--- config.mk ---
export PLATFORM = ihp-sg13g2
export DESIGN_NAME = spi_reg_bank_flat
export DESIGN_NICKNAME = d
export VERILOG_FILES = /design/src/rtl/spi_reg_bank_if.sv /design/src/rtl/spi_reg_bank.sv /design/src/flat_wrapper.sv
export SDC_FILE = /design/constraint.sdc
export NUM_CORES = 1
export LEC_CHECK = 0
export ABC_AREA = 0
export BUFFER_PORTS_ARGS = -buffer_cell sg13g2_buf_4
export CORE_MARGIN = 22
export CORE_UTILIZATION = 30
export DETAILED_ROUTE_END_ITERATION = 10
export PLACE_DENSITY_LB_ADDON = 0.2
export SYNTH_ARGS = -nofsm -noshare
export SYNTH_HDL_FRONTEND = slang
export SYNTH_SLANG_ARGS = --single-unit
--- constraint.sdc ---
create_clock -name clk -period 2.5 [get_ports clk]
set_input_delay 0.5 -clock clk [delete_from_list [all_inputs] [get_ports clk]]
set_output_delay 0.5 -clock clk [all_outputs]
set_load 0.02 [all_outputs]
--- src/rtl/spi_reg_bank_if.sv ---
// SPI pin bundle between a host (master) and the register-bank peripheral (slave).
interface spi_reg_bank_if;
  logic ncs;
  logic sclk;
  logic copi;
  logic cipo;
  logic cipo_oe;

  modport master (output ncs, output sclk, output copi, input cipo, input cipo_oe);
  modport slave  (input ncs, input sclk, input copi, output cipo, output cipo_oe);
endinterface

--- src/rtl/spi_reg_bank.sv ---
// SPI mode-0 read/write bank of NUM_REGS x DATA_W registers, all SPI pins oversampled on clk.
// Optional SPI_ERR_CNT_EN adds err_count_o, a saturating count of wrong-length frames.
module spi_reg_bank #(
  parameter int NUM_REGS = 5,
  parameter int DATA_W   = 8,
  parameter int ADDR_W   = 7
) (
  input  logic                       clk,
  input  logic                       rst,
  spi_reg_bank_if.slave              spi,
  output logic [NUM_REGS*DATA_W-1:0] regs_out_o,
  output logic [NUM_REGS-1:0]        wr_stb_o,
  output logic                       busy_o
`ifdef SPI_ERR_CNT_EN
  ,
  output logic [7:0]                 err_count_o
`endif
);

  localparam int FRAME_W = 1 + ADDR_W + DATA_W;
  localparam int CNT_W   = $clog2(FRAME_W + 2);
  localparam logic [CNT_W-1:0] CNT_CMD   = CNT_W'(1 + ADDR_W);
  localparam logic [CNT_W-1:0] CNT_FRAME = CNT_W'(FRAME_W);
  localparam logic [CNT_W-1:0] CNT_SAT   = CNT_W'(FRAME_W + 1);

  typedef enum logic [1:0] {IDLE, CMD, DATA} state_e;

  logic [2:0] ncs_sync_q, sclk_sync_q;
  logic [1:0] copi_sync_q;
  logic       ncs_rise, ncs_fall, sclk_rise, sclk_fall, ncs_s2, copi_s2;

  state_e               state_q, state_d;
  logic [CNT_W-1:0]     cnt_q, cnt_d;
  logic [FRAME_W-1:0]   rx_q, rx_d, rx_shift;
  logic [DATA_W-1:0]    tx_q, tx_d, rd_data;
  logic                 rd_q, rd_d;
  logic                 cipo_q, cipo_d;
  logic                 active_q, active_d;
  logic [NUM_REGS-1:0]  wr_stb_q, wr_stb_d;
  logic [DATA_W-1:0]    regs_q [NUM_REGS];
  logic [DATA_W-1:0]    regs_d [NUM_REGS];
  logic [ADDR_W-1:0]    frame_addr, cmd_addr;
`ifdef SPI_ERR_CNT_EN
  logic [7:0]           err_q, err_d;
`endif

  assign ncs_s2    = ncs_sync_q[1];
  assign copi_s2   = copi_sync_q[1];
  assign ncs_rise  =  ncs_sync_q[1]  & ~ncs_sync_q[2];
  assign ncs_fall  = ~ncs_sync_q[1]  &  ncs_sync_q[2];
  assign sclk_rise =  sclk_sync_q[1] & ~sclk_sync_q[2];
  assign sclk_fall = ~sclk_sync_q[1] &  sclk_sync_q[2];

  assign rx_shift   = {rx_q[FRAME_W-2:0], copi_s2};
  assign cmd_addr   = rx_shift[ADDR_W-1:0];
  assign frame_addr = rx_q[FRAME_W-2 -: ADDR_W];

  // Readback mux; addresses past NUM_REGS fall through to zero.
  always_comb begin
    rd_data = '0;
    for (int unsigned i = 0; i < NUM_REGS; i++)
      if (cmd_addr == ADDR_W'(i)) rd_data = regs_q[i];
  end

  always_comb begin
    state_d  = state_q;
    cnt_d    = cnt_q;
    rx_d     = rx_q;
    tx_d     = tx_q;
    rd_d     = rd_q;
    cipo_d   = cipo_q;
    active_d = active_q;
    wr_stb_d = '0;
    regs_d   = regs_q;
`ifdef SPI_ERR_CNT_EN
    err_d    = err_q;
`endif
    if (ncs_fall) begin
      state_d  = CMD;
      cnt_d    = '0;
      rx_d     = '0;
      tx_d     = '0;
      rd_d     = 1'b0;
      cipo_d   = 1'b0;
      active_d = 1'b1;
    end else if (ncs_rise && state_q != IDLE) begin
      state_d  = IDLE;
      active_d = 1'b0;
      cipo_d   = 1'b0;
      if (cnt_q == CNT_FRAME && rx_q[FRAME_W-1]) begin
        for (int unsigned i = 0; i < NUM_REGS; i++) begin
          if (frame_addr == ADDR_W'(i)) begin
            regs_d[i]   = rx_q[DATA_W-1:0];
            wr_stb_d[i] = 1'b1;
          end
        end
      end
`ifdef SPI_ERR_CNT_EN
      if (cnt_q != CNT_FRAME && err_q != 8'hFF) err_d = err_q + 8'd1;
`endif
    end else if (!ncs_s2) begin
      case (state_q)
        CMD: begin
          if (sclk_rise) begin
            rx_d  = rx_shift;
            cnt_d = cnt_q + CNT_W'(1);
            if (cnt_q + CNT_W'(1) == CNT_CMD) begin
              state_d = DATA;
              rd_d    = ~rx_shift[ADDR_W];
              tx_d    = rx_shift[ADDR_W] ? '0 : rd_data;
            end
          end
        end
        DATA: begin
          if (sclk_rise) begin
            rx_d = rx_shift;
            if (cnt_q != CNT_SAT) cnt_d = cnt_q + CNT_W'(1);
          end else if (sclk_fall && rd_q) begin
            cipo_d = tx_q[DATA_W-1];
            tx_d   = {tx_q[DATA_W-2:0], 1'b0};
          end
        end
        default: ;
      endcase
    end
  end

  always_ff @(posedge clk or posedge rst) begin
    if (rst) begin
      ncs_sync_q  <= '0;
      sclk_sync_q <= '0;
      copi_sync_q <= '0;
      state_q     <= IDLE;
      cnt_q       <= '0;
      rx_q        <= '0;
      tx_q        <= '0;
      rd_q        <= 1'b0;
      cipo_q      <= 1'b0;
      active_q    <= 1'b0;
      wr_stb_q    <= '0;
      for (int unsigned i = 0; i < NUM_REGS; i++) regs_q[i] <= '0;
`ifdef SPI_ERR_CNT_EN
      err_q       <= '0;
`endif
    end else begin
      ncs_sync_q  <= {ncs_sync_q[1:0], spi.ncs};
      sclk_sync_q <= {sclk_sync_q[1:0], spi.sclk};
      copi_sync_q <= {copi_sync_q[0], spi.copi};
      state_q     <= state_d;
      cnt_q       <= cnt_d;
      rx_q        <= rx_d;
      tx_q        <= tx_d;
      rd_q        <= rd_d;
      cipo_q      <= cipo_d;
      active_q    <= active_d;
      wr_stb_q    <= wr_stb_d;
      regs_q      <= regs_d;
`ifdef SPI_ERR_CNT_EN
      err_q       <= err_d;
`endif
    end
  end

  always_comb begin
    regs_out_o = '0;
    for (int unsigned i = 0; i < NUM_REGS; i++) regs_out_o[i*DATA_W +: DATA_W] = regs_q[i];
  end

  assign wr_stb_o    = wr_stb_q;
  assign busy_o      = active_q;
  assign spi.cipo    = cipo_q;
  assign spi.cipo_oe = active_q;
`ifdef SPI_ERR_CNT_EN
  assign err_count_o = err_q;
`endif

endmodule
--- src/flat_wrapper.sv ---
// flat-port wrapper written by rule: the top's interface ports become plain ports
module spi_reg_bank_flat 
#(
  parameter int NUM_REGS = 5,
  parameter int DATA_W   = 8,
  parameter int ADDR_W   = 7
)
  (clk, rst, regs_out_o, wr_stb_o, busy_o, spi_ncs, spi_sclk, spi_copi, spi_cipo, spi_cipo_oe);
  spi_reg_bank_if spi_i ();
  input  logic clk;
  input  logic rst;
  output logic [NUM_REGS*DATA_W-1:0] regs_out_o;
  output logic [NUM_REGS-1:0] wr_stb_o;
  output logic busy_o;
  input wire logic [$bits(spi_i.ncs)-1:0] spi_ncs;
  input wire logic [$bits(spi_i.sclk)-1:0] spi_sclk;
  input wire logic [$bits(spi_i.copi)-1:0] spi_copi;
  output wire logic [$bits(spi_i.cipo)-1:0] spi_cipo;
  output wire logic [$bits(spi_i.cipo_oe)-1:0] spi_cipo_oe;
  assign spi_i.ncs = spi_ncs;
  assign spi_i.sclk = spi_sclk;
  assign spi_i.copi = spi_copi;
  assign spi_cipo = spi_i.cipo;
  assign spi_cipo_oe = spi_i.cipo_oe;
  spi_reg_bank #(.NUM_REGS(NUM_REGS), .DATA_W(DATA_W), .ADDR_W(ADDR_W)) u_core (.clk(clk), .rst(rst), .spi(spi_i), .regs_out_o(regs_out_o), .wr_stb_o(wr_stb_o), .busy_o(busy_o));
endmodule
* Yosys cells after proc, flatten, opt, wreduce, memory -nomap -nowiden
Index checks and enable logic that the tools add are counted.
Operators by class: bitwise gates (word level) 10, mux-type cells 54, reduce and logical (&&, ||, !) cells 29, eq/ne operators 23, add/subtract/negate cells 1
Operators by type and width (count):
- $mux W8 | 13
- $mux W16 | 5
- $mux W5 | 9
- $reduce_and A4 Y1 | 8
- $eq A7 B2 Y1 const B | 4
- $mux W1 | 19
- $reduce_bool A3 Y1 | 6
- $pmux W8 S2 | 1
- $ne A3 B1 Y1 const B | 5
- $eq A7 B1 Y1 const B | 2
- $eq A7 B3 Y1 const B | 2
- $logic_not A7 Y1 | 2
- $mux W2 | 6
- $reduce_bool A2 Y1 | 6
- $pmux W5 S2 | 1
- $reduce_and A7 Y1 | 1
- $ne A3 B2 Y1 const B | 2
- $not A1 Y1 | 6
- $reduce_and A6 Y1 | 1
- $add A5 B1 Y5 const B | 1
- $eq A5 B4 Y1 const B | 1
- $eq A5 B5 Y1 const B | 1
- $ne A5 B5 Y1 const B | 1
- $reduce_and A5 Y1 | 1
- other kinds (8) | 13
Storage, ports and cells: bits in registers 87, output and inout port bits 48, input bits 5

* Longest topological paths before layout
Gate-level depths: netlist (run 1).
depth in word-level cells 13, depth in mapped cells 7, mapped depth without buffers 5

* Worst setup path after synthesis (run 1)
OpenSTA, ideal clock, no wires.
kind reg2reg, start reg u_core.ncs_sync_q[2], end reg u_core.regs_q, in the netlist u_core.regs_out_o[17], library setup time 0.122 ns, required time 2.378 ns, period minus slack after synthesis 1.237 ns, arrival 1.115 ns, stages on the path, launching flop included 7, slack 1.263 ns, path through dfrbpq_1 > nand2b_2 > nor4_2 > nand3b_1 > buf_4 > nor3_2 > mux2_1
On the way: word-level cells in the longest chain between the ends 4, elaborated cells on any way between the ends 6, classes of those cells 4 x bitwise; 2 x reduce/logical
Ends and longest elaborated chain:
- from (decl) | RTL line spi_reg_bank.sv:28 | logic [2:0] ncs_sync_q, sclk_sync_q;
- from (signal assigned) | RTL line spi_reg_bank.sv:146 | ncs_sync_q <= {ncs_sync_q[1:0], spi.ncs};
- $not A1 Y1 | RTL line spi_reg_bank.sv:49 | assign ncs_rise = ncs_sync_q[1] & ~ncs_sync_q[2];
- $and A1 B1 Y1 | RTL line spi_reg_bank.sv:49
- $logic_and A1 B1 Y1 | RTL line spi_reg_bank.sv:86 | end else if (ncs_rise && state_q != IDLE) begin
- $reduce_and A4 Y1 (no source line) (*)
- to (signal assigned) | RTL line spi_reg_bank.sv:157 | regs_q <= regs_d;
- to (decl) | RTL line spi_reg_bank.sv:40 | logic [DATA_W-1:0] regs_q [NUM_REGS];
Mark *: on every way between the ends. The rest lies on a longest branch, timed or not. A chain may end at the register's enable or synchronous reset.

* Final worst setup path (run 1)
start reg u_core.ncs_sync_q[2], end reg u_core.regs_q, in the netlist u_core.regs_out_o[2]
Same word-level chain as after synthesis.

==> results_dict.tcl, run 1 <==
set metrics [dict create \
    status "finished with violations" \
    violations "max-fanout violations" \
    rrSetupSlack_ns 0.74 \
    p_switching_uw 591.8 \
    worstHoldEndpoint "u_core.copi_sync_q[1]" \
    yosys.area.top_type "dfrbpq_1" \
    max_cap_viol_count 0 \
    ant_nets 0 \
    hold_viol 0 \
    max-slew-margin-rel 0.7159 \
    period_needed_ns 1.765 \
    power_leakage_nw 970.2 \
    crit_path_start_kind "register" \
    drc 0 \
    diodes 0 \
    synth_seq_cells 87 \
    clock_skew_ns 0.006788 \
    utilization 0.3775 \
    hpwl_mm 10.59 \
    cts_tree "built" \
    first_pass_iters 4 \
    hold_path.class "reg2reg" \
    power_mw 3.582 \
    synthTopCellsByArea "dfrbpq_1 59%, mux2_1 17%, nand2_1 2.7%, nor2b_1 2.4%, o21ai_1 2.3%" \
    cts_setup_buffers 0 \
    io_buffer_count 52 \
    worst_setup_path_end_kind "register" \
    htreeDepth 4 \
    path_max_fanout 8 \
    cp_data_arrival_time_ns 1.94 \
    insertion_delay_ns 0.30 \
    cts_buffers 17 \
    syn_inst 347 \
    wl_metal2_mm 7.537 \
    drtIter0Drc 92 \
    r2r_cells 6 \
    drive_gt1_frac 0.1708 \
    first_global_vias 3113 \
    dr_wl_metal4_um 89 \
    n_tap_cell 0 \
    syn_avg_cell_area_um2 20.71 \
    ios 53 \
    ir_worst_vdd_mv 9.316 \
    grt_first_pass_wirelength_mm 21.95 \
    start_util 0.3075 \
    p_int_mw 2.989 \
    p_comb_frac 0.051 \
    r2r-end "u_core.regs_out_o[2]" \
    cts_resized 0 \
    overflow 0 \
    rsz0062_at_grt "no" \
    slew_violations 0 \
    syn_nets 352 \
    drv_fanout 1 \
    seq_power_share 0.555 \
    placementRows 40 \
    swShare 0.1652 \
    vias 2777 \
    grtUsageTotal 0.05049 \
    routed-wl-metal3_mm 6.537 \
    die_w_um 198.8 \
    max_freq_ghz 0.5667 \
    fin_nets 437 \
    grt_max_degree 17 \
    core_area_mm2 0.02337 \
    cts_sinks 87 \
    yosysWarningCount 1 \
    wire_per_inst_um 32.26 \
    routed_wl_mm 14.16 \
    antenna_found_initial 0 \
    synth_seq_area_share 0.5931 \
    hold_buffers 0 \
    worstMarginPinSlew_ns 0.7124 \
    die_area_mm2 0.03951 \
    cts-root-buf "buf_8" \
    hp-start "u_core.copi_sync_q[0]" \
    clock_power_share 0.394 \
    holdPathStages 0 \
    regToRegStartpoint "u_core.ncs_sync_q[2]" \
    synth_top_area_share 0.5931 \
    routabilityCongestion 0.5056 \
    cts.clk_slew.worst_paths_ns 0.03 \
    vias_per_cell 6.326 \
    synthToLayoutAreaGrowth_pct 22.75 \
    synth.cell_area_mm2 0.007187 \
    worstPathRequired_ns 2.67 \
    setup_violations 0 \
    powerDensity_mw_per_mm2 406.0 \
    finalCritPeriodShare 0.7058 \
    die_h_um 198.8 \
    critical_path_class "reg2reg" \
    setup_tns_ns 0 \
    cts_buffer_depth 2 \
    hold_slack_ns 0.1953 \
    yosysUniqueCellTypes 27 \
]
## worst max-delay path by stage
stage / from / endpoint / cells past startpoint
3_5_place_dp: u_core.ncs_sync_q[2] / u_core.regs_out_o[2] / 6
5_1_grt: u_core.ncs_sync_q[2] / u_core.regs_out_o[0] / 6
2_1_floorplan: rst / u_core.busy_o / 1
3_3_place_gp: u_core.ncs_sync_q[2] / u_core.regs_out_o[5] / 6
4_1_cts: u_core.ncs_sync_q[2] / u_core.regs_out_o[4] / 6
6_report: u_core.ncs_sync_q[2] / u_core.regs_out_o[2] / 6
## synthesized netlist by cell type
cell type,n
nor4_1,4
a21oi_1,11
and2_1,2
buf_1,12
buf_4,2
or3_2,1
nand4_1,2
nor4_2,1
nor2b_1,19
nor3_1,8
nand2b_2,1
nand3b_1,2
o21ai_1,18
dfrbpq_1,87
nor3_2,1
nor2_1,17
inv_1,17
buf_2,5
and3_1,2
or2_1,1
a21o_1,8
mux2_1,66
a221oi_1,3
nand3_1,12
nand2b_1,8
nand2_1,27
a22oi_1,10
## critical path: stages, from the launching register on
cell,delay [ns]
dfrbpq_1,0.23
nand2b_2,0.16
nor4_2,0.17
nand3b_1,0.26
nor3_1,0.25
buf_1,0.34
mux2_1,0.24
## state kept, by name, summed over array words and instances, names as in the netlist, 2 cells and up
| name | flops |
|---|---|
| u_core.cnt_q | 5 |
| u_core.copi_sync_q | 2 |
| u_core.ncs_sync_q | 3 |
| u_core.regs_out_o | 40 |
| u_core.rx_q | 16 |
| u_core.sclk_sync_q | 3 |
| u_core.state_q | 2 |
| u_core.tx_q | 8 |
| u_core.wr_stb_o | 5 |
## stage by stage
stage / instance area, µm² / std cells / setup slack [ns]
floorplan: 7187 / 347 / 0.2874
global placement: 8023 / 413 / 0.8083
detailed placement: 8023 / 413 / 0.7502
CTS: 8822 / 439 / 0.7543
global route: 8822 / 439 / 0.6206
finish: 8822 / 439 / 0.7354
## routing by layer
metal | track usage | up-vias | share of wire
Metal5 | 0 | - | 0
Metal4 | 0 | 0 | 0.0063
Metal3 | 0.08457 | 17 | 0.46
Metal1 | - | 1464 | -
Metal2 | 0.1214 | 1296 | 0.53
## layout by cell type (no fill, tap or decap), drive strengths merged
master	n
nand4	2
inv	26
and3	2
nor2	17
buf	102
mux2	66
and2	2
a21oi	11
o21ai	18
dfrbpq	87
nor4	5
nor3	9
a22oi	10
nand3b	2
or3	1
or2	1
a21o	8
nand2	27
a221oi	3
nand2b	9
nor2b	19
nand3	12
## power groups by stage
stage / registers (mW) / logic [mW] / clock network (mW)
finish: 1.99 / 0.182 / 1.41
global route: 1.99 / 0.202 / 1.49
CTS: 1.99 / 0.184 / 1.44
detailed placement: 2.01 / 0.183 / 0
global placement: 2.01 / 0.183 / 0
floorplan: 1.99 / 0.131 / 0
## final cells by class
| cell class | instances | area [µm²] |
|---|---|---|
| multi-input cells | 224 | 2671 |
| flip-flops and latches | 87 | 4262 |
| repair buffers | 85 | 997.9 |
| fillers | 1447 | 14550 |
| inverters | 17 | 92.53 |
| clock inverters | 9 | 48.99 |
| clock buffers | 17 | 749.3 |
## kinds of logic after synthesis
| kind of cell | after synthesis | share of synthesized area |
|---|---|---|
| AO/OA/AOI/OAI | 50 | 0.07190 |
| AND/OR/NAND/NOR | 108 | 0.1331 |
| multiplexers | 66 | 0.1666 |
| buffers and inverters | 36 | 0.03535 |
| flip-flops | 87 | 0.5931 |
(Power assumes the default switching activity.)
==> inputs of run 2 (changes only) <==
==> constraint.sdc (replaced) <==
create_clock -name clk -period 1.58 [get_ports clk]
set_input_delay 0.316 -clock clk [delete_from_list [all_inputs] [get_ports clk]]
set_output_delay 0.316 -clock clk [all_outputs]
set_load 0.02 [all_outputs]
==> run 2 against run 1 <==
The flow still finishes with violations (max-fanout violations). Non-clock buffer count grew 10. Die area is the same. Cell area grew 1.0%. Setup slack lost 0.58 ns. Via count grew 1.2%. Critical endpoint is now u_core.regs_out_o[10]. Largest power group unchanged.
==> results_dict.tcl, run 2 (synthesis gave the netlist of run 1 again) <==
set metrics [dict create \
    status "finished with violations" \
    violations "max-fanout violations" \
    vias_per_cell 6.261 \
    core_area_mm2 0.02337 \
    grtUsageTotal 0.05198 \
    r2r-end "u_core.regs_out_o[10]" \
    synthToLayoutAreaGrowth_pct 24.01 \
    cts_buffer_depth 2 \
    routabilityCongestion 0.5074 \
    final_common_cell "dfrbpq_1" \
    worstPathRequired_ns 1.75 \
    post_dp_cell_area_mm2 0.008114 \
    drv_fanout 1 \
    drtIter0Drc 112 \
    grt_max_degree 17 \
    drc 0 \
    hold_path.class "in2reg" \
    period_needed_ns 1.420 \
    cts_sinks 87 \
    setup_violations 0 \
    ant_nets 0 \
    max_freq_ghz 0.7044 \
    placed_cells 423 \
    wire_per_inst_um 32.21 \
    cts_setup_buffers 0 \
    die_area_mm2 0.03951 \
    first_pass_iters 4 \
    n_tap_cell 0 \
    rsz0062_at_grt "no" \
    mostFrequentLayoutCells "87 x dfrbpq_1, 66 x mux2_1, 53 x buf_4" \
    utilization 0.3814 \
    routed_wl_mm 14.46 \
    hp-start "spi_ncs" \
    hold_buffers 0 \
    slew_violations 0 \
    diodes 0 \
    power_mw 5.660 \
    ios 53 \
    hpwl_mm 11.07 \
    fin_cells 449 \
    r2r_cells 6 \
    htreeDepth 4 \
    powerDensity_mw_per_mm2 635.1 \
    regToRegStartpoint "u_core.cnt_q[3]" \
    start_util 0.3075 \
    placementRows 40 \
    finalCritPeriodShare 0.8985 \
    worst_setup_path_end_kind "register" \
    vias 2811 \
    grt_first_pass_wirelength_mm 22.74 \
    max_cap_viol_count 0 \
    cts-root-buf "buf_8" \
    worstHoldEndpoint "u_core.ncs_sync_q[0]" \
    first_global_vias 3131 \
    drive_gt1_frac 0.1826 \
    cts_resized 0 \
    io_buffer_count 52 \
    place_ws_ns 0.1542 \
    die_w_um 198.8 \
    setup_tns_ns 0 \
    hold_viol 0 \
    worstMarginPinSlew_ns 0.3019 \
    die_h_um 198.8 \
    ir_worst_vdd_mv 9.698 \
    cts_buffers 17 \
    holdPathStages 1 \
    fin_nets 447 \
    crit_path_start_kind "register" \
    cts.clk_slew.worst_paths_ns 0.03 \
    cts_tree "built" \
    rrSetupSlack_ns 0.16 \
    power_leakage_nw 961.8 \
    antenna_found_initial 0 \
    path_max_fanout 8 \
    cp_data_arrival_time_ns 1.59 \
    setup_slack_ns 0.1603 \
    overflow 0 \
    hold_slack_ns 0.1049 \
    max-slew-margin-rel 0.8796 \
    clock_skew_ns 0.005109 \
    fin_area_mm2 0.008912 \
    critical_path_class "reg2reg" \
    insertion_delay_ns 0.30 \
    largest_reg_flops 40 \
]
run 2: layout make-up:
cell class / count / area [µm²]
repair buffers: 95 / 1087
multi-input cells: 224 / 2671
flip-flops and latches: 87 / 4262
clock buffers: 17 / 749.3
fillers: 1457 / 14460
inverters: 17 / 94.35
clock inverters: 9 / 48.99
run 2: worst max-delay path by stage:
stage                     cells past startpoint             from                     to  slack (ns)
final                                         6  u_core.cnt_q[3]  u_core.regs_out_o[10]        0.16
after global placement                        6  u_core.cnt_q[3]  u_core.regs_out_o[14]        0.16
after CTS                                     6  u_core.cnt_q[3]  u_core.regs_out_o[13]        0.13
after global routing                          6  u_core.cnt_q[3]  u_core.regs_out_o[10]        0.02
after floorplan                               1              rst          u_core.busy_o        0.30
after detailed placement                      6  u_core.cnt_q[3]  u_core.regs_out_o[13]        0.15
run 2: critical path, stage by stage (launching register included):
cell and delay, ns:
dfrbpq_1 0.21, or2_1 0.14, nor4_2 0.16, nand3b_1 0.18, nor3_1 0.17, buf_2 0.22, mux2_1 0.20
run 2: layer usage:
metal / track usage / wire, µm
Metal5: 0 / 0
Metal4: 0 / 133
Metal3: 0.08694 / 6711
Metal2: 0.1252 / 7618
run 2: power breakdown:
part	switching, mW	internal [mW]
Sequential	0.0628	3.08
Clock	0.688	1.53
Combinational	0.175	0.122
